File: src/rtl/comparator_bist_pkg.sv
// comparator_bist_pkg: shared FSM state encoding and default polynomial masks for the n=5 harness.
package comparator_bist_pkg;
    typedef enum logic [1:0] {
        IDLE    = 2'd0,
        APPLY   = 2'd1,
        CAPTURE = 2'd2,
        DONE    = 2'd3
    } state_t;
    localparam logic [14:0] LFSR_TAPS_N5 = 15'h6000;
    localparam logic [9:0]  MISR_TAPS_N5 = 10'h240;
endpackage

File: src/rtl/comparator_bist_if.sv
// comparator_bist_if: operand/response bundle between the BIST (master) and the comparator (slave).
//   A, B, C      n-bit operands driven by the master
//   OUT1, OUT2   2n-bit responses driven by the slave
interface comparator_bist_if #(parameter int n = 5);
    logic [n-1:0]   A, B, C;
    logic [2*n-1:0] OUT1, OUT2;
    modport master(output A, B, C, input OUT1, OUT2);
    modport slave(input A, B, C, output OUT1, OUT2);
endinterface

File: src/rtl/bist_lfsr.sv
// bist_lfsr: Fibonacci LFSR stimulus generator.
//   clk, rst   clock, synchronous active-high reset (clears q)
//   load       load SEED (an all-zero SEED is replaced by 1 so the LFSR never locks up)
//   step       shift in the feedback bit
//   q          current LFSR contents
module bist_lfsr #(
    parameter int               WIDTH = 15,
    parameter logic [WIDTH-1:0] TAPS  = '1,
    parameter logic [WIDTH-1:0] SEED  = WIDTH'(1)
) (
    input  logic             clk,
    input  logic             rst,
    input  logic             load,
    input  logic             step,
    output logic [WIDTH-1:0] q
);
    always_ff @(posedge clk) begin
        if (rst)
            q <= '0;
        else if (load)
            q <= SEED == '0 ? WIDTH'(1) : SEED;
        else if (step)
            q <= {q[WIDTH-2:0], ^(q & TAPS)};
    end
endmodule

File: src/rtl/comparator_bist.sv
// comparator_bist: LFSR-driven self-test of the comparator with MISR response compaction.
//   clk, rst    clock, synchronous active-high reset (aborts any run)
//   start       begin a run; honoured only in IDLE or DONE
//   cmp         master side of the comparator bus (A/B/C out, OUT1/OUT2 in)
//   busy        run in progress
//   done        run finished, signature stable
//   pass        done and signature matches GOLDEN
//   signature   MISR contents
module comparator_bist
    import comparator_bist_pkg::*;
#(
    parameter int               n           = 5,
    parameter int               NUM_VECTORS = 20,
    parameter logic [3*n-1:0]   SEED        = 15'h0001,
    parameter logic [3*n-1:0]   LFSR_TAPS   = LFSR_TAPS_N5,
    parameter logic [2*n-1:0]   MISR_TAPS   = MISR_TAPS_N5,
    parameter logic [2*n-1:0]   GOLDEN      = '0
) (
    input  logic                 clk,
    input  logic                 rst,
    input  logic                 start,
    comparator_bist_if.master    cmp,
    output logic                 busy,
    output logic                 done,
    output logic                 pass,
    output logic [2*n-1:0]       signature
);
    localparam int CW = $clog2(NUM_VECTORS + 1);
    state_t         state, next;
    logic [2*n-1:0] misr;
    logic [CW-1:0]  count;
    logic [3*n-1:0] lfsr;
    logic           load, step, last;
    assign load = start && (state == IDLE || state == DONE);
    assign step = state == CAPTURE;
    assign last = count == CW'(NUM_VECTORS - 1);
    bist_lfsr #(.WIDTH(3*n), .TAPS(LFSR_TAPS), .SEED(SEED)) u_lfsr (
        .clk(clk), .rst(rst), .load(load), .step(step), .q(lfsr)
    );
    assign cmp.A = lfsr[n-1:0];
    assign cmp.B = lfsr[2*n-1:n];
    assign cmp.C = lfsr[3*n-1:2*n];
    assign signature = misr;
    always_comb begin
        next = state;
        busy = state == APPLY || state == CAPTURE;
        done = state == DONE;
        pass = done && misr == GOLDEN;
        if (load)
            next = APPLY;
        else if (state == APPLY)
            next = CAPTURE;
        else if (state == CAPTURE)
            next = last ? DONE : APPLY;
    end
    always_ff @(posedge clk) begin
        if (rst) begin
            state <= IDLE;
            misr  <= '0;
            count <= '0;
        end else begin
            state <= next;
            if (load) begin
                misr  <= '0;
                count <= '0;
            end else if (step) begin
                // OUT2 enters rotated right by one so equal OUT1/OUT2 words do not cancel
                misr  <= {misr[2*n-2:0], ^(misr & MISR_TAPS)} ^ cmp.OUT1 ^ {cmp.OUT2[0], cmp.OUT2[2*n-1:1]};
                count <= count + CW'(1);
            end
        end
    end
endmodule
File: src/flat_wrapper.sv
// flat-port wrapper written by rule: the top's interface ports become plain ports
module comparator_bist_flat import comparator_bist_pkg::*;
#(
    parameter int               n           = 5,
    parameter int               NUM_VECTORS = 20,
    parameter logic [3*n-1:0]   SEED        = 15'h0001,
    parameter logic [3*n-1:0]   LFSR_TAPS   = LFSR_TAPS_N5,
    parameter logic [2*n-1:0]   MISR_TAPS   = MISR_TAPS_N5,
    parameter logic [2*n-1:0]   GOLDEN      = '0
)
  (clk, rst, start, busy, done, pass, signature, cmp_A, cmp_B, cmp_C, cmp_OUT1, cmp_OUT2);
  comparator_bist_if #(.n(n)) cmp_i ();
  input  logic clk;
  input  logic rst;
  input  logic start;
  output logic busy;
  output logic done;
  output logic pass;
  output logic [2*n-1:0] signature;
  output wire logic [$bits(cmp_i.A)-1:0] cmp_A;
  output wire logic [$bits(cmp_i.B)-1:0] cmp_B;
  output wire logic [$bits(cmp_i.C)-1:0] cmp_C;
  input wire logic [$bits(cmp_i.OUT1)-1:0] cmp_OUT1;
  input wire logic [$bits(cmp_i.OUT2)-1:0] cmp_OUT2;
  assign cmp_A = cmp_i.A;
  assign cmp_B = cmp_i.B;
  assign cmp_C = cmp_i.C;
  assign cmp_i.OUT1 = cmp_OUT1;
  assign cmp_i.OUT2 = cmp_OUT2;
  comparator_bist #(.n(n), .NUM_VECTORS(NUM_VECTORS), .SEED(SEED), .LFSR_TAPS(LFSR_TAPS), .MISR_TAPS(MISR_TAPS), .GOLDEN(GOLDEN)) u_core (.clk(clk), .rst(rst), .start(start), .cmp(cmp_i), .busy(busy), .done(done), .pass(pass), .signature(signature));
endmodule
File: config.mk
export PLATFORM = ihp-sg13g2
export DESIGN_NAME = comparator_bist_flat
export DESIGN_NICKNAME = d
export VERILOG_FILES = /design/src/rtl/comparator_bist_pkg.sv /design/src/rtl/comparator_bist_if.sv /design/src/rtl/bist_lfsr.sv /design/src/rtl/comparator_bist.sv /design/src/flat_wrapper.sv
export SDC_FILE = /design/constraint.sdc
export NUM_CORES = 1
export LEC_CHECK = 0
export BUFFER_PORTS_ARGS = -buffer_cell sg13g2_buf_2
export CORE_MARGIN = 24
export CORE_UTILIZATION = 51
export CTS_CLUSTER_DIAMETER = 50
export CTS_CLUSTER_SIZE = 5
export DETAILED_ROUTE_END_ITERATION = 6
export GPL_TIMING_DRIVEN = 0
export HOLD_SLACK_MARGIN = 0.03
export PLACE_DENSITY = 0.88
export SYNTH_ARGS = -nofsm -noshare
export SYNTH_HDL_FRONTEND = slang
export SYNTH_SLANG_ARGS = --single-unit
File: constraint.sdc
create_clock -name clk -period 1.45 [get_ports clk]
set_input_delay 0.0725 -clock clk [delete_from_list [all_inputs] [get_ports clk]]
set_output_delay 0.0725 -clock clk [all_outputs]
set_load 0.01 [all_outputs]
File: ihp-sg13g2_excerpts/config.mk
# Some lines of ihp-sg13g2/config.mk
# A value set with ?= is a default, which the design's own settings replace.
export DONT_USE_CELLS += \
sg13g2_lgcp_1 \
sg13g2_sighold \
sg13g2_slgcp_1 \
sg13g2_dfrbp_2
export CORE_MARGIN ?= 17.5
export PLACE_DENSITY ?= 0.65
export MIN_ROUTING_LAYER    ?= Metal2
export MAX_ROUTING_LAYER    ?= Metal5
File: ihp-sg13g2_excerpts/tech.lef
# Some lines of ihp-sg13g2/lef/sg13g2_tech.lef
LAYER Metal1
  TYPE ROUTING ;
  DIRECTION HORIZONTAL ;
  PITCH 0.42 ;
  WIDTH 0.16 ;
END Metal1
LAYER Metal2
  TYPE ROUTING ;
  DIRECTION VERTICAL ;
  PITCH 0.48 ;
  WIDTH 0.20 ;
END Metal2
LAYER Metal3
  TYPE ROUTING ;
  DIRECTION HORIZONTAL ;
  PITCH 0.42 ;
  WIDTH 0.20 ;
END Metal3
LAYER Metal4
  TYPE ROUTING ;
  DIRECTION VERTICAL ;
  PITCH 0.48 ;
  WIDTH 0.20 ;
END Metal4
LAYER Metal5
  TYPE ROUTING ;
  DIRECTION HORIZONTAL ;
  PITCH 0.42 ;
  WIDTH 0.20 ;
END Metal5
# Some lines of ihp-sg13g2/lef/sg13g2_stdcell.lef
SITE CoreSite
  CLASS CORE ;
  SIZE 0.48 BY 3.78 ;
END CoreSite
File: ihp-sg13g2_excerpts/setRC.tcl
# Some lines of ihp-sg13g2/setRC.tcl
# Resistance in kohm and capacitance in pF, per um of wire. Final timing uses extracted values instead.
set_layer_rc -layer Metal2 -resistance 2.53519E-03 -capacitance 1.69121E-04
set_layer_rc -layer Metal3 -resistance 1.54329E-03 -capacitance 1.82832E-04
set_layer_rc -layer Metal4 -resistance 6.31424E-04 -capacitance 1.66454E-04
set_layer_rc -layer Metal5 -resistance 6.84051E-04 -capacitance 8.57431E-05
set_wire_rc -signal -resistance 2.07259E-03 -capacitance 1.73072E-04
set_wire_rc -clock -resistance 2.48603E-03 -capacitance 1.44812E-04
File: ihp-sg13g2_excerpts/cells.lib
/* Excerpt of the cell library that the flow read, with its values unchanged. Cells: for some kinds
   of gate, the type with the most instances after synthesis of the first run. Some cells of the
   worst setup path after layout of the first run are included. Some of that path's arcs have their
   delay table, in full. Other cells, attributes and tables are omitted. */
/* ihp-sg13g2/lib/sg13g2_stdcell_typ_1p20V_25C.lib */
library (sg13g2_stdcell_typ_1p20V_25C) {
  delay_model : table_lookup;
  capacitive_load_unit (1,pf);
  leakage_power_unit : "1pW";
  time_unit : "1ns";
  voltage_unit : "1V";
  input_threshold_pct_fall : 50;
  input_threshold_pct_rise : 50;
  nom_temperature : 25;
  nom_voltage : 1.2;
  output_threshold_pct_fall : 50;
  output_threshold_pct_rise : 50;
  slew_lower_threshold_pct_fall : 20;
  slew_lower_threshold_pct_rise : 20;
  slew_upper_threshold_pct_fall : 80;
  slew_upper_threshold_pct_rise : 80;
  operating_conditions (sg13g2_stdcell_typ_1p20V_25C) {
    process : 1;
    temperature : 25;
    voltage : 1.2;
  }
  lu_table_template (TIMING_DELAY_7x7ds1) {
    variable_1 : input_net_transition;
    variable_2 : total_output_net_capacitance;
  }
  cell (sg13g2_a21oi_1) {
    area : 9.072;
    cell_leakage_power : 114.477;
    pin (Y) {
      direction : "output";
      function : "!((A1*A2)+B1)";
    }
    pin (A1) {
      direction : "input";
      capacitance : 0.00301392;
      rise_capacitance : 0.00298592;
      fall_capacitance : 0.00304192;
    }
    pin (A2) {
      direction : "input";
      capacitance : 0.00304949;
      rise_capacitance : 0.00309582;
      fall_capacitance : 0.00300316;
    }
    pin (B1) {
      direction : "input";
      capacitance : 0.00287829;
      rise_capacitance : 0.0029488;
      fall_capacitance : 0.00280779;
    }
  }
  cell (sg13g2_buf_2) {
    area : 9.072;
    pin (X) {
      direction : "output";
      function : "A";
      timing () {
        related_pin : "A";
        timing_sense : positive_unate;
        timing_type : combinational;
        cell_rise (TIMING_DELAY_7x7ds1) {
          index_1 ("0.0186, 0.0966, 0.174, 0.3294, 0.6408, 1.263, 2.5074");
          index_2 ("0.001, 0.0468, 0.078, 0.1296, 0.216, 0.36, 0.6");
          values ( \
            "0.0560683, 0.126202, 0.169967, 0.241918, 0.362315, 0.562233, 0.895548", \
            "0.0935084, 0.164723, 0.20844, 0.280341, 0.400506, 0.601202, 0.934418", \
            "0.117733, 0.190429, 0.234213, 0.306203, 0.42641, 0.626761, 0.960431", \
            "0.152792, 0.229717, 0.272788, 0.344359, 0.46425, 0.664215, 0.997503", \
            "0.200937, 0.287749, 0.330368, 0.401223, 0.520785, 0.719891, 1.05289", \
            "0.26609, 0.368462, 0.411913, 0.48229, 0.601108, 0.800279, 1.13212", \
            "0.354724, 0.48041, 0.528316, 0.600564, 0.719995, 0.917843, 1.24889" \
          );
        }
      }
    }
    pin (A) {
      direction : "input";
      capacitance : 0.00261926;
      rise_capacitance : 0.002663;
      fall_capacitance : 0.00257552;
    }
  }
  cell (sg13g2_dfrbpq_1) {
    area : 48.9888;
    cell_leakage_power : 510.516;
    pin (Q) {
      direction : "output";
      function : "IQ";
      timing () {
        related_pin : "CLK";
        timing_sense : non_unate;
        timing_type : rising_edge;
        cell_rise (TIMING_DELAY_7x7ds1) {
          index_1 ("0.0186, 0.0966, 0.174, 0.3294, 0.6408, 1.263, 2.5074");
          index_2 ("0.001, 0.0234, 0.039, 0.0648, 0.108, 0.18, 0.3");
          values ( \
            "0.156312, 0.221556, 0.264872, 0.336742, 0.456284, 0.655461, 0.98727", \
            "0.193883, 0.259702, 0.303134, 0.374646, 0.494267, 0.693571, 1.02603", \
            "0.219552, 0.28525, 0.328671, 0.400172, 0.519756, 0.718981, 1.05283", \
            "0.258003, 0.323679, 0.367198, 0.438686, 0.558207, 0.75734, 1.0894", \
            "0.313349, 0.378983, 0.422406, 0.494019, 0.613563, 0.812697, 1.14462", \
            "0.389671, 0.455303, 0.498808, 0.570266, 0.689911, 0.889149, 1.22102", \
            "0.492522, 0.55849, 0.601935, 0.673454, 0.793027, 0.992345, 1.32417" \
          );
        }
      }
    }
    pin (CLK) {
      direction : "input";
      capacitance : 0.00276968;
      rise_capacitance : 0.00296935;
      fall_capacitance : 0.00253673;
    }
    pin (D) {
      direction : "input";
      capacitance : 0.00141962;
      rise_capacitance : 0.00140953;
      fall_capacitance : 0.00142972;
    }
    pin (RESET_B) {
      direction : "input";
      capacitance : 0.00508666;
      rise_capacitance : 0.00509659;
      fall_capacitance : 0.00507838;
    }
    ff (IQ,IQN) {
      clear : "RESET_B'";
      clocked_on : "CLK";
      next_state : "D";
    }
  }
  cell (sg13g2_nand2_1) {
    area : 7.2576;
    cell_leakage_power : 81.2456;
    pin (Y) {
      direction : "output";
      function : "!(A*B)";
    }
    pin (A) {
      direction : "input";
      capacitance : 0.00288593;
      rise_capacitance : 0.00292764;
      fall_capacitance : 0.00284422;
    }
    pin (B) {
      direction : "input";
      capacitance : 0.00297812;
      rise_capacitance : 0.00309603;
      fall_capacitance : 0.0028602;
    }
  }
}
-- After elaboration in Yosys (flattened, before gate mapping)
Cells that the tools add are included.
- output and inout port bits: 28
- register bits after elaboration: 32
- bitwise logic cells: 2
- $add $sub $neg: 1
- eq/ne operators: 4
- reduce and logical (&&, ||, !) cells: 12
- multiplexer cells: 6
- operator list (operator ; count):
    10-bit bitwise XOR ; 2
    15-bit parity ; 1
    10-bit logical NOT ; 1
    10-bit parity ; 1
    2-bit 2-to-1 mux ; 3
    5-bit by 1-bit adder with 5-bit output (second input constant) ; 1
    5-bit equality test (second input constant) ; 1
    2-bit equality test (second input constant) ; 2
    2-bit nonzero test ; 2
    1-bit 2-to-1 mux ; 3
    3-bit nonzero test ; 1
    2-bit by 1-bit equality test with 1-bit output (second input constant) ; 1
    1-bit logical AND ; 2
    2-bit logical NOT ; 1
    1-bit logical OR ; 2
    2-bit OR reduction ; 1

-- Longest topological paths before layout
Gate-level depths: netlist of the first run.
- depth after elaboration: 5
- gate-level depth with buffers: 6
- gate-level depth less buffers: 4

-- Hierarchy
From an unflattened synthesis of the first run, not the netlist that was laid out.
- cell total of the unflattened synthesis: 174
- area total of the unflattened synthesis: 3133.5 um^2
- by module, submodules not included (module ; cells an instance ; times used ; area each (um^2) ; seq. area each (um^2)):
    comparator_bist ; 105 ; 1 ; 1830.7 ; 832.8
    bist_lfsr ; 69 ; 1 ; 1302.7 ; 734.8

-- Least setup slack after synthesis of the first run
No wires, ideal clock.
- kind: reg2reg
- start: register u_core.state[1]
- end: register u_core.state[1]
- arrival time: 0.708 ns
- setup slack: 0.621 ns
- setup time: 0.122 ns
- period minus slack after synthesis: 0.829 ns
- cell stages (with the launch flop): 5
- buffers on the path: 0
- cell sequence: dfrbpq_1 > nor2b_2 > nand3_1 > or4_1 > a21oi_2
- word-level cells in the longest chain between the ends: 4
- elaborated cells between the ends (all ways): 9
- classes of those cells: 3 x eq/ne; 1 x mux; 5 x reduce/logical
- ends and longest elaborated chain (what ; line ; RTL):
    start: declaration ; comparator_bist.sv:29 ; state_t state, next;
    start signal: assignment ; comparator_bist.sv:62 ; state <= next;
    2-bit equality test or 2-bit logical NOT (tied branches) ; comparator_bist.sv:34 ; assign load = start && (state == IDLE || state == DONE);
    1-bit logical OR ; comparator_bist.sv:34 ;
    1-bit logical AND ; comparator_bist.sv:34 ;
    2-bit OR reduction (no line) ; - ;
Several ways; a longest one is shown, not always the timed one.
A chain may end at the register's enable or synchronous reset.

-- Worst setup path in the final report of the first run
- start: register u_core.state[1]
- end: register u_core.misr[5], in the netlist u_core.signature[5]
- word-level cells in the longest chain between the ends: 4
- elaborated cells between the ends (all ways): 6
- classes of those cells: 2 x eq/ne; 4 x reduce/logical
- ends and longest elaborated chain (what ; line ; RTL):
    2-bit equality test or 2-bit logical NOT (tied branches) ; comparator_bist.sv:34 ;
    1-bit logical OR ; comparator_bist.sv:34 ;
    1-bit logical AND ; comparator_bist.sv:34 ;
    2-bit OR reduction (no line) ; - ;
    end signal: assignment ; comparator_bist.sv:68 ; misr <= {misr[2*n-2:0], ^(misr & MISR_TAPS)} ^ cmp.OUT1 ^ {cmp.OUT2[0], cmp.OUT2[2*n-1:1]};
    end: declaration ; comparator_bist.sv:30 ; logic [2*n-1:0] misr;
Several ways; a longest one is shown, not always the timed one.

-- Cells and area after synthesis of the first run, for the excerpt's cell types
- cells by type (cell ; count ; area of all instances (um^2)):
    nand2_1 ; 48 ; 348.4
    dfrbpq_1 ; 32 ; 1567.6
    a21oi_1 ; 24 ; 217.7
    buf_2 ; 5 ; 45.4
    other types (21) ; 62 ; 734.8
    all cells ; 171 ; 2913.9

-- Worst setup path after layout of the first run, arc by arc
With extracted wires. A load is pins plus wire; the timer also models wire resistance, so a delay can differ from the table's value at that load.
- kind: reg2reg
- clock arrival at the launching flip-flop: 0.2163 ns
- arcs (cell ; timing arc ; edge in and out ; wire delay to the input (ns) ; input slew (ns) ; load (pF) ; cell delay (ns) ; output arrival (ns)):
    dfrbpq_1 ; CLK -> Q ; rise -> rise ; 0.0000 ; 0.0384 ; 0.0220 ; 0.2272 ; 0.4434
    nor2b_2 ; B_N -> Y ; rise -> rise ; 0.0002 ; 0.0965 ; 0.0207 ; 0.1748 ; 0.6185
    buf_8 ; A -> X ; rise -> rise ; 0.0002 ; 0.1072 ; 0.0129 ; 0.1018 ; 0.7205
    buf_1 ; A -> X ; rise -> rise ; 0.0000 ; 0.0242 ; 0.0422 ; 0.1698 ; 0.8903
    buf_2 ; A -> X ; rise -> rise ; 0.0010 ; 0.1770 ; 0.0142 ; 0.1394 ; 1.0307
    buf_1 ; A -> X ; rise -> rise ; 0.0001 ; 0.0451 ; 0.0386 ; 0.1687 ; 1.1995
    nand2_1 ; A -> Y ; rise -> fall ; 0.0010 ; 0.1625 ; 0.0040 ; 0.0814 ; 1.2819
    a21oi_1 ; A2 -> Y ; fall -> rise ; 0.0000 ; 0.0588 ; 0.0046 ; 0.0912 ; 1.3730
- arrival time: 1.3731 ns
- required time: 1.5353 ns
- setup slack: 0.1622 ns

==> qor.csv, run 1 <==
stage,metric,value,unit
pwr,power_density,464,nW/um^2
floorplan,core_area,5410,sq um
cells_and_area,layout-drive-gt1-share,0.256,
drt,drcViolationCount,0,
grt,first_global_vias,1431,
floorplan,taps,0,
synth,synth_comb_area_leader,simple AND/OR/NAND/NOR gates,
clock_tree,clkLatencyLatePin,0.22,ns
synth,ys_warn_count,1,
floorplan,num_rows,19,
sta,period_needed,1.29,ns
grt,metal4_usage,0,
sta,drv_fanout,0,
sta,hold_viol,0,
cells_and_area,diodes,0,
synth,yosysTopAreaCell,dfrbpq_1,
grt,grt_pass1_wl,9190,um
drt,wl,5860,um
cells_and_area,final_area,3800,sq um
pwr,vdd.ir_drop.worst,2.64,mV
cells_and_area,area_growth,30.3,%
synth,yosys.area_share.simple,0.198,
min_path,hold_path_class,in2reg,
synth,synth_mux_area_frac,0,
sta,setup_tns,0,ns
clock_tree,cts_resized,0,
synth,netlist.area_leader.share,0.538,
job,maxCapViolCount,0,
sta,slew_headroom,0.929,
synth,avgSynthCellArea,17.0,sq um
placed_design,place_area,3650,sq um
floorplan,start_util,0.538,
floorplan,die_w,124,um
synth,synth.distinct_cells,25,
setup_path,critPathKind,reg2reg,
drt,routedWlPerCell,21.7,um
run_status,status,"complete, no violations",
sta,fmax,777,MHz
placed_design,hpwl,4830,um
clock_tree,cts_root_buffer,buf_4,
clock_tree,cts_htree_levels,3,
setup_path,cp.required,1.54,ns
sta,final_min_period_over_clock_period,0.888,
grt,grt_antenna_before_repair,0,
grt,grt_overflow,0,
sta,maxSlewViolCount,0,
clock_tree,cts_tree,built,
setup_path,critPathMaxFanout,8,
grt,metal2_usage,0.137,
synth,syn-cell-area,2910,sq um
setup_path,worst_setup_path_end_kind,flop,
drt,dr.first_iter.drc_count,83,
placed_design,io_buffers,50,
grt,global_route.usage.metal3,0.0899,
grt,grt_usage,0.0553,
clock_tree,cts_made_buffers,9,
floorplan,die_area,15300,sq um
synth,ys_ff_latch,32,
synth,synth_xor_area_frac,0.134,
floorplan,ios,51,
clock_tree,clock_sinks,32,
drt,vias,1365,
floorplan,fp.dieH,124,um
sta,setup_viol_count_final,0,
setup_path,arrival,1.37,ns
drt,ant_nets,0,
grt,grt_max_degree,9,
cells_and_area,postLayoutCoreUtil,0.702,
synth,ys_seq_area_frac,0.538,
synth,synth_cells,171,
sta,clock_skew,0.00315,ns
clock_tree,clockBufferDepth,2,
synth,synth_compound_area_frac,0.0878,
cells_and_area,nNetsFinal,295,
pwr,leakagePower,122,nW
grt,top_usage_layer,Metal2,
clock_tree,clkTransAtPathRegs,0.04,ns
setup_path,cp-start-kind,flop,
placed_design,place_congestion,0.547,
sta,grt_setup_unrepaired,no,
sta,worstMarginPinSlew,0.177,ns
sta,hold_ws,0.0680,ns
synth,synthTopCellsByArea,"dfrbpq_1 (54%), nand2_1 (12%), xnor2_1 (11%), a21oi_1 (7.5%), nor2_1 (2.2%)",
drt,via_per_inst,5.06,
drt,drt-pass1-iter-count,4,
## report_power, final
group,internal [mW],switching (mW)
combinational,0.0599,0.0667
sequential,1.21,0.00813
clock,0.226,0.194
total,1.49,0.269
## cells by family after synthesis
group,after synthesis
other,1
buffers and inverters,12
xor gates and xnor gates,27
and+or+nand+nor,72
AOI/OAI and AO/OA,27
DFF,32
## per-layer routing
layer / wire length, um / part of all wire
Metal4: 88 / 0.015
Metal2: 3210 / 0.55
Metal3: 2570 / 0.44
Metal5: 0 / 0
## cell type report
class / instances / area (sq um)
Inverter: 3 / 16.3
Fill cell: 260 / 1610
Clock buffer: 9 / 131
Buffer: 9 / 98.0
Multi-Input combinational cell: 126 / 1220
Sequential cell: 32 / 1570
Tie cell: 32 / 232
Timing Repair Buffer: 59 / 528
## flip-flops by register name, summed over array words and instances (netlist names)
| name | count |
|---|---|
| u_core.u_lfsr.q | 15 |
| u_core.signature | 10 |
| u_core.count | 5 |
| u_core.state | 2 |
## placed cells by master (no fill, tap or decap), drive strengths merged, types with 3 or more instances in the layout
master  count
buf        76
nand2      48
dfrbpq     32
tiehi      32
a21oi      25
xnor2      23
nor2        9
xor2        4
inv         3
nand2b      3
## Yosys cell counts
cell      instances
nand2_1          48
nand4_1           2
a221oi_1          1
nor2b_2           1
nand3_1           2
xor2_1            4
dfrbpq_1         32
nand2b_1          2
tiehi             1
o21ai_1           1
buf_1             2
nand2b_2          1
and2_1            2
nor4_1            2
or4_1             1
nor3_1            1
nor2_1            9
xnor2_1          23
buf_8             1
inv_1             3
a21oi_1          24
and4_1            1
buf_4             1
buf_2             5
a21oi_2           1
## worst paths after layout
| kind | cells past startpoint | slack (ns) | to | start |
|---|---|---|---|---|
| worst max register to register | 7 | 0.16 | u_core.signature[5] | u_core.state[1] |
| worst min-delay path | 3 | 0.07 | u_core.state[0] | start |
| worst max-delay path | 7 | 0.16 | u_core.signature[5] | u_core.state[1] |
| worst min register to register | 2 | 0.31 | u_core.u_lfsr.q[4] | u_core.u_lfsr.q[3] |
## worst max-delay path, stage by stage, from the launching register on
cell,delay (ns)
dfrbpq_1,0.23
nor2b_2,0.17
buf_8,0.10
buf_1,0.17
buf_2,0.14
buf_1,0.17
nand2_1,0.08
a21oi_1,0.09
## through the flow
step                total power, mW  instances  worst slack, ns
floorplan                      1.30        202            0.621
global placement               1.34        252            0.515
detailed placement             1.35        260            0.169
CTS                            1.77        270            0.151
global route                   1.83        270           0.0474
finish                         1.76        270            0.162
## what timing repair did
item                                   in CTS  in global routing
endpoints found under the hold margin       2                  0
setup buffers                               0                  0
hold buffers                                1                  0
No activity file was read; power rests on OpenSTA's default activity.
==> run 2: changes to the inputs <==
--- a/config.mk
+++ b/config.mk
@@ -5,15 +5,15 @@
 export SDC_FILE = /design/constraint.sdc
 export NUM_CORES = 1
 export LEC_CHECK = 0
+export ABC_AREA = 1
 export BUFFER_PORTS_ARGS = -buffer_cell sg13g2_buf_2
-export CORE_MARGIN = 24
 export CORE_UTILIZATION = 51
 export CTS_CLUSTER_DIAMETER = 50
 export CTS_CLUSTER_SIZE = 5
 export DETAILED_ROUTE_END_ITERATION = 6
 export GPL_TIMING_DRIVEN = 0
 export HOLD_SLACK_MARGIN = 0.03
-export PLACE_DENSITY = 0.88
+export PLACE_DENSITY = 0.87
 export SYNTH_ARGS = -nofsm -noshare
 export SYNTH_HDL_FRONTEND = slang
 export SYNTH_SLANG_ARGS = --single-unit
==> qor.csv, run 2 <==
stage,metric,value,unit
run_status,status,"complete, no violations",
sta,layout_setup_ws,0.125,ns
sta,setup_viol_count_final,0,
synth,avgSynthCellArea,16.0,sq um
sta,fmax,754,MHz
cells_and_area,final_cells,296,
placed_design,place_congestion,0.484,
floorplan,die_area,12900,sq um
cells_and_area,final_common_cell,buf_2,
cells_and_area,layout-drive-gt1-share,0.341,
synth,ys_ff_latch,32,
job,maxCapViolCount,0,
drt,drcViolationCount,0,
cells_and_area,diodes,0,
floorplan,taps,0,
setup_path,reg2reg_depth,8,
grt,grt_overflow,0,
floorplan,num_rows,20,
sta,period_needed,1.33,ns
sta,slew_headroom,0.897,
min_path,min_to,u_core.state[0],
synth,synth_mux_area_frac,0,
synth,synth_comb_area_leader,simple AND/OR/NAND/NOR gates,
sta,hold_viol,0,
synth,yosysTopAreaCell,dfrbpq_1,
cells_and_area,filler_cell_count,297,
setup_path,critPathKind,reg2reg,
min_path,worstHoldStart,start,
synth,netlist.area_leader.share,0.497,
synth,syn-cell-area,3150,sq um
sta,maxSlewViolCount,0,
drt,vias,1407,
cells_and_area,multi_input_area,1390,sq um
pwr,leakagePower,139,nW
drt,dr.first_iter.drc_count,87,
grt,grt_max_degree,9,
drt,routedWlPerCell,18.7,um
setup_path,path_cells,"xor2_1, nor2_2, nor2_2, inv_4, buf_1, buf_8, buf_1, a21oi_2",
synth,yosys.area_share.simple,0.271,
cells_and_area,area_growth,28.0,%
sta,setup_tns,0,ns
grt,first_global_vias,1472,
pwr,vdd.ir_drop.worst,2.77,mV
sta,final_min_period_over_clock_period,0.914,
setup_path,critPathMaxFanout,8,
sta,drv_fanout,0,
floorplan,fp.dieH,114,um
clock_tree,clkTransAtPathRegs,0.04,ns
setup_path,arrival,1.41,ns
clock_tree,cts_root_buffer,buf_4,
floorplan,die_w,114,um
grt,grt_usage,0.0629,
clock_tree,cts_setup_buffers,0,
drt,wl_metal4,42,um
synth,synth_xor_area_frac,0.106,
grt,grt_antenna_before_repair,0,
synth,ys_warn_count,1,
synth,synth_cells,197,
cells_and_area,regMostFlops,u_core.u_lfsr.q,
setup_path,cp-start-kind,flop,
setup_path,r2r_slack,0.12,ns
synth,ys_seq_area_frac,0.497,
synth,synth_most_common_cell,nand2_1,
placed_design,dp_cells,286,
setup_path,crit-reg2reg-launch,u_core.state[1],
drt,via_per_inst,4.75,
drt,metal2Wirelength,2990,um
drt,ant_nets,0,
setup_path,slowest_delay,0.23,ns
sta,clock_skew,0.00182,ns
floorplan,ios,51,
sta,worstMarginPinSlew,0.258,ns
setup_path,cp.required,1.54,ns
setup_path,crit_slowest_cell,dfrbpq_1,
placed_design,io_buffers,50,
synth,yosys-top-cells-count,"nand2_1 (45), dfrbpq_1 (32), xnor2_1 (21)",
drt,wl,5540,um
sta,grt_setup_unrepaired,no,
drt,drt-pass1-iter-count,4,
synth,synth_compound_area_frac,0.0645,
clock_tree,cts_htree_levels,3,
setup_path,worst_setup_path_end_kind,flop,
cells_and_area,largest_reg_flops,15,
clock_tree,clockBufferDepth,2,
min_path,hold_depth,3,
pwr,power_density,443,nW/um^2
placed_design,place_ws,0.130,ns
clock_tree,cts_made_buffers,9,
clock_tree,clkLatencyLatePin,0.21,ns
floorplan,core_area,5910,sq um
clock_tree,clock_sinks,32,
synth,synthTopCellsByArea,"dfrbpq_1 (50%), nand2_1 (10%), xnor2_1 (9.7%), nor2_2 (4.8%), a21oi_2 (4.1%)",
floorplan,start_util,0.533,
grt,grt_pass1_wl,8860,um
placed_design,hpwl,4550,um
setup_path,reg2reg_to,u_core.u_lfsr.q[7],
clock_tree,cts_tree,built,
drt,dr_wl_metal3,2510,um
cells_and_area,layout_common_cells,"buf_2 (55), nand2_1 (45), dfrbpq_1 (32), tiehi (32), xnor2_1 (21)",
cells_and_area,nNetsFinal,321,
min_path,hold_path_class,in2reg,
cells_and_area,seq_area,1570,sq um
synth,synth_flop_cell,dfrbpq_1,
synth,synth.distinct_cells,20,
run 2: layout make-up:
cell class	instances	area share
Inverter	16	0.0229
Multi-Input combinational cell	141	0.345
Timing Repair Buffer	59	0.131
Tie cell	32	0.0576
Buffer	7	0.0229
Sequential cell	32	0.388
Clock buffer	9	0.0324
run 2: cell families (layout without fill, tap and decap cells):
logic type | after synthesis | count (layout)
other | 1 | 32
XOR/XNOR | 23 | 23
flip-flops | 32 | 32
buffers and inverters | 23 | 91
AO/OA/AOI/OAI | 17 | 17
AND/OR/NAND/NOR | 101 | 101
run 2: worst max-delay path by stage:
stage | end | startpoint | depth (start not counted)
after floorplan | u_core.signature[1] | u_core.state[1] | 6
after global placement | u_core.u_lfsr.q[9] | u_core.state[1] | 6
after detailed placement | u_core.u_lfsr.q[7] | u_core.state[1] | 8
after CTS | u_core.u_lfsr.q[7] | u_core.state[1] | 8
after global routing | u_core.u_lfsr.q[9] | u_core.state[1] | 8
final | u_core.u_lfsr.q[7] | u_core.state[1] | 8
run 2: critical path, delay by kind of cell (launching register included):
kind	cells	cell delay, ns
AO/OA/AOI/OAI	1	0.10
XOR/XNOR	1	0.16
flip-flops	1	0.23
AND/OR/NAND/NOR	2	0.19
buffers and inverters	4	0.51
run 2: where the power goes:
part | internal (mW) | switching (mW)
Clock | 0.226 | 0.191
Sequential | 1.21 | 0.00734
Combinational | 0.0700 | 0.0820
Total | 1.50 | 0.281
run 2: per-layer routing:
metal   vias up  share of wire  GRT usage
Metal4        0         0.0076          0
Metal2      596           0.54      0.165
Metal5        -              0          0
Metal3       12           0.45     0.0948
Metal1      799              -          -
run 2: repair_timing:
action / in CTS / in global routing
hold buffers: 1 / 0
endpoints found under the setup margin: 0 / 0
resized for setup: 0 / 0
endpoints found under the hold margin: 2 / 0
run 2: metrics by stage:
step	instance area, sq um	util	total power [mW]	hold slack, ns
floorplan	3380	-	1.32	0.125
global placement	3830	0.648	1.37	0.214
detailed placement	3890	0.657	1.38	0.214
CTS	4040	0.682	1.80	0.0619
global route	4040	0.682	1.85	0.0790
finish	4040	0.682	1.79	0.0697
==> run 3: changes to the inputs <==
--- a/config.mk
+++ b/config.mk
@@ -14,6 +14,7 @@
 export GPL_TIMING_DRIVEN = 0
 export HOLD_SLACK_MARGIN = 0.03
 export PLACE_DENSITY = 0.87
+export REMOVE_ABC_BUFFERS = 1
 export SYNTH_ARGS = -nofsm -noshare
 export SYNTH_HDL_FRONTEND = slang
 export SYNTH_SLANG_ARGS = --single-unit
==> qor.csv, run 3 (synthesis gave the netlist of run 2 again) <==
stage,metric,value,unit
run_status,status,"complete, no violations",
cells_and_area,layout-drive-gt1-share,0.320,
placed_design,place_area,3830,sq um
drt,dr.first_iter.drc_count,43,
cells_and_area,postLayoutCoreUtil,0.673,
clock_tree,cts_setup_buffers,0,
floorplan,fp.dieH,114,um
placed_design,place_congestion,0.486,
cells_and_area,regMostFlops,u_core.u_lfsr.q,
drt,ant_nets,0,
sta,hold_viol,0,
clock_tree,clock_sinks,32,
setup_path,cp.required,1.53,ns
cells_and_area,layout_common_cells,"buf_2 (50), nand2_1 (45), dfrbpq_1 (32), tiehi (32), xnor2_1 (21)",
clock_tree,clkLatencyLatePin,0.22,ns
pwr,power_density,447,nW/um^2
floorplan,ios,51,
cells_and_area,nNetsFinal,319,
pwr,vdd.ir_drop.worst,2.61,mV
clock_tree,cts_htree_levels,3,
sta,fmax,769,MHz
grt,first_global_vias,1476,
setup_path,cp-start-kind,flop,
drt,routedWlPerCell,19.1,um
cells_and_area,final_cells,294,
floorplan,start_util,0.533,
pwr,leakagePower,138,nW
floorplan,num_rows,20,
floorplan,die_area,12900,sq um
cells_and_area,final_area,3980,sq um
cells_and_area,diodes,0,
sta,layout_setup_ws,0.149,ns
grt,grt_pass1_wl,9040,um
floorplan,core_area,5910,sq um
floorplan,die_w,114,um
grt,grt_overflow,0,
setup_path,critPathMaxFanout,8,
grt,grt_antenna_before_repair,0,
clock_tree,clockBufferDepth,2,
job,maxCapViolCount,0,
cells_and_area,area_growth,26.3,%
min_path,hold_path_class,in2reg,
sta,maxSlewViolCount,0,
cells_and_area,final_common_cell,buf_2,
placed_design,place_ws,0.157,ns
sta,setup_tns,0,ns
placed_design,dp_cells,284,
drt,vias,1373,
clock_tree,cts_made_buffers,9,
clock_tree,clkTransAtPathRegs,0.04,ns
floorplan,taps,0,
sta,setup_viol_count_final,0,
placed_design,io_buffers,50,
placed_design,hpwl,4600,um
sta,grt_setup_unrepaired,no,
sta,worstMarginPinSlew,0.249,ns
cells_and_area,filler_cell_count,319,
clock_tree,cts_root_buffer,buf_4,
drt,drcViolationCount,0,
sta,clock_skew,0.00264,ns
drt,via_per_inst,4.67,
drt,wl,5630,um
sta,drv_fanout,0,
setup_path,critPathKind,reg2reg,
setup_path,worst_setup_path_end_kind,flop,
sta,final_min_period_over_clock_period,0.897,
sta,period_needed,1.30,ns
clock_tree,cts_tree,built,
grt,grt_usage,0.0653,
cells_and_area,largest_reg_flops,15,
drt,drt-pass1-iter-count,4,
grt,grt_max_degree,9,
setup_path,arrival,1.38,ns
sta,slew_headroom,0.901,
[run 3: worst max-delay path, cell delays in order, from the launching register on]
cell	delay [ns]
dfrbpq_1	0.24
xor2_1	0.17
nor2_2	0.07
nor2_2	0.06
buf_1	0.23
inv_4	0.08
buf_1	0.18
nor3_1	0.12
[run 3: timing repair]
action                                 CTS  global route
hold buffers                             1             0
resized for setup                        0             0
endpoints found under the hold margin    2             0
[run 3: through the flow]
step	power [mW]	hold WS [ns]
floorplan	1.31	0.125
global placement	1.36	0.217
detailed placement	1.37	0.221
CTS	1.79	0.0640
global route	1.85	0.0671
finish	1.78	0.0715
[run 3: path summary, 6_finish.rpt]
| kind | startpoint | slack (ns) | to | cells past startpoint |
|---|---|---|---|---|
| min reg2reg | u_core.u_lfsr.q[10] | 0.31 | u_core.u_lfsr.q[11] | 2 |
| max reg2reg | u_core.state[1] | 0.15 | u_core.count[1] | 7 |
| min | start | 0.07 | u_core.state[0] | 3 |
| max | u_core.state[1] | 0.15 | u_core.count[1] | 7 |
[run 3: power by group]
part / switching (mW) / internal (mW) / total (mW)
combinational: 0.0817 / 0.0619 / 0.144
clock: 0.194 / 0.226 / 0.420
sequential: 0.00754 / 1.21 / 1.22
[run 3: metal layers]
layer / up-vias / part of all wire / global-route usage / wire length, um
Metal4: 0 / 0.016 / 0 / 91
Metal3: 12 / 0.44 / 0.0996 / 2470
Metal1: 799 / - / - / -
Metal5: - / 0 / 0 / 0
Metal2: 562 / 0.54 / 0.170 / 3060
[run 3: final cells by class]
class,count,area (sq um),area share
timing repair buffer,64,564,0.142
tie,32,232,0.0584
sequential,32,1570,0.394
inverter,16,92.5,0.0233
multi-input combinational,141,1390,0.350
clock buffer,9,131,0.0328
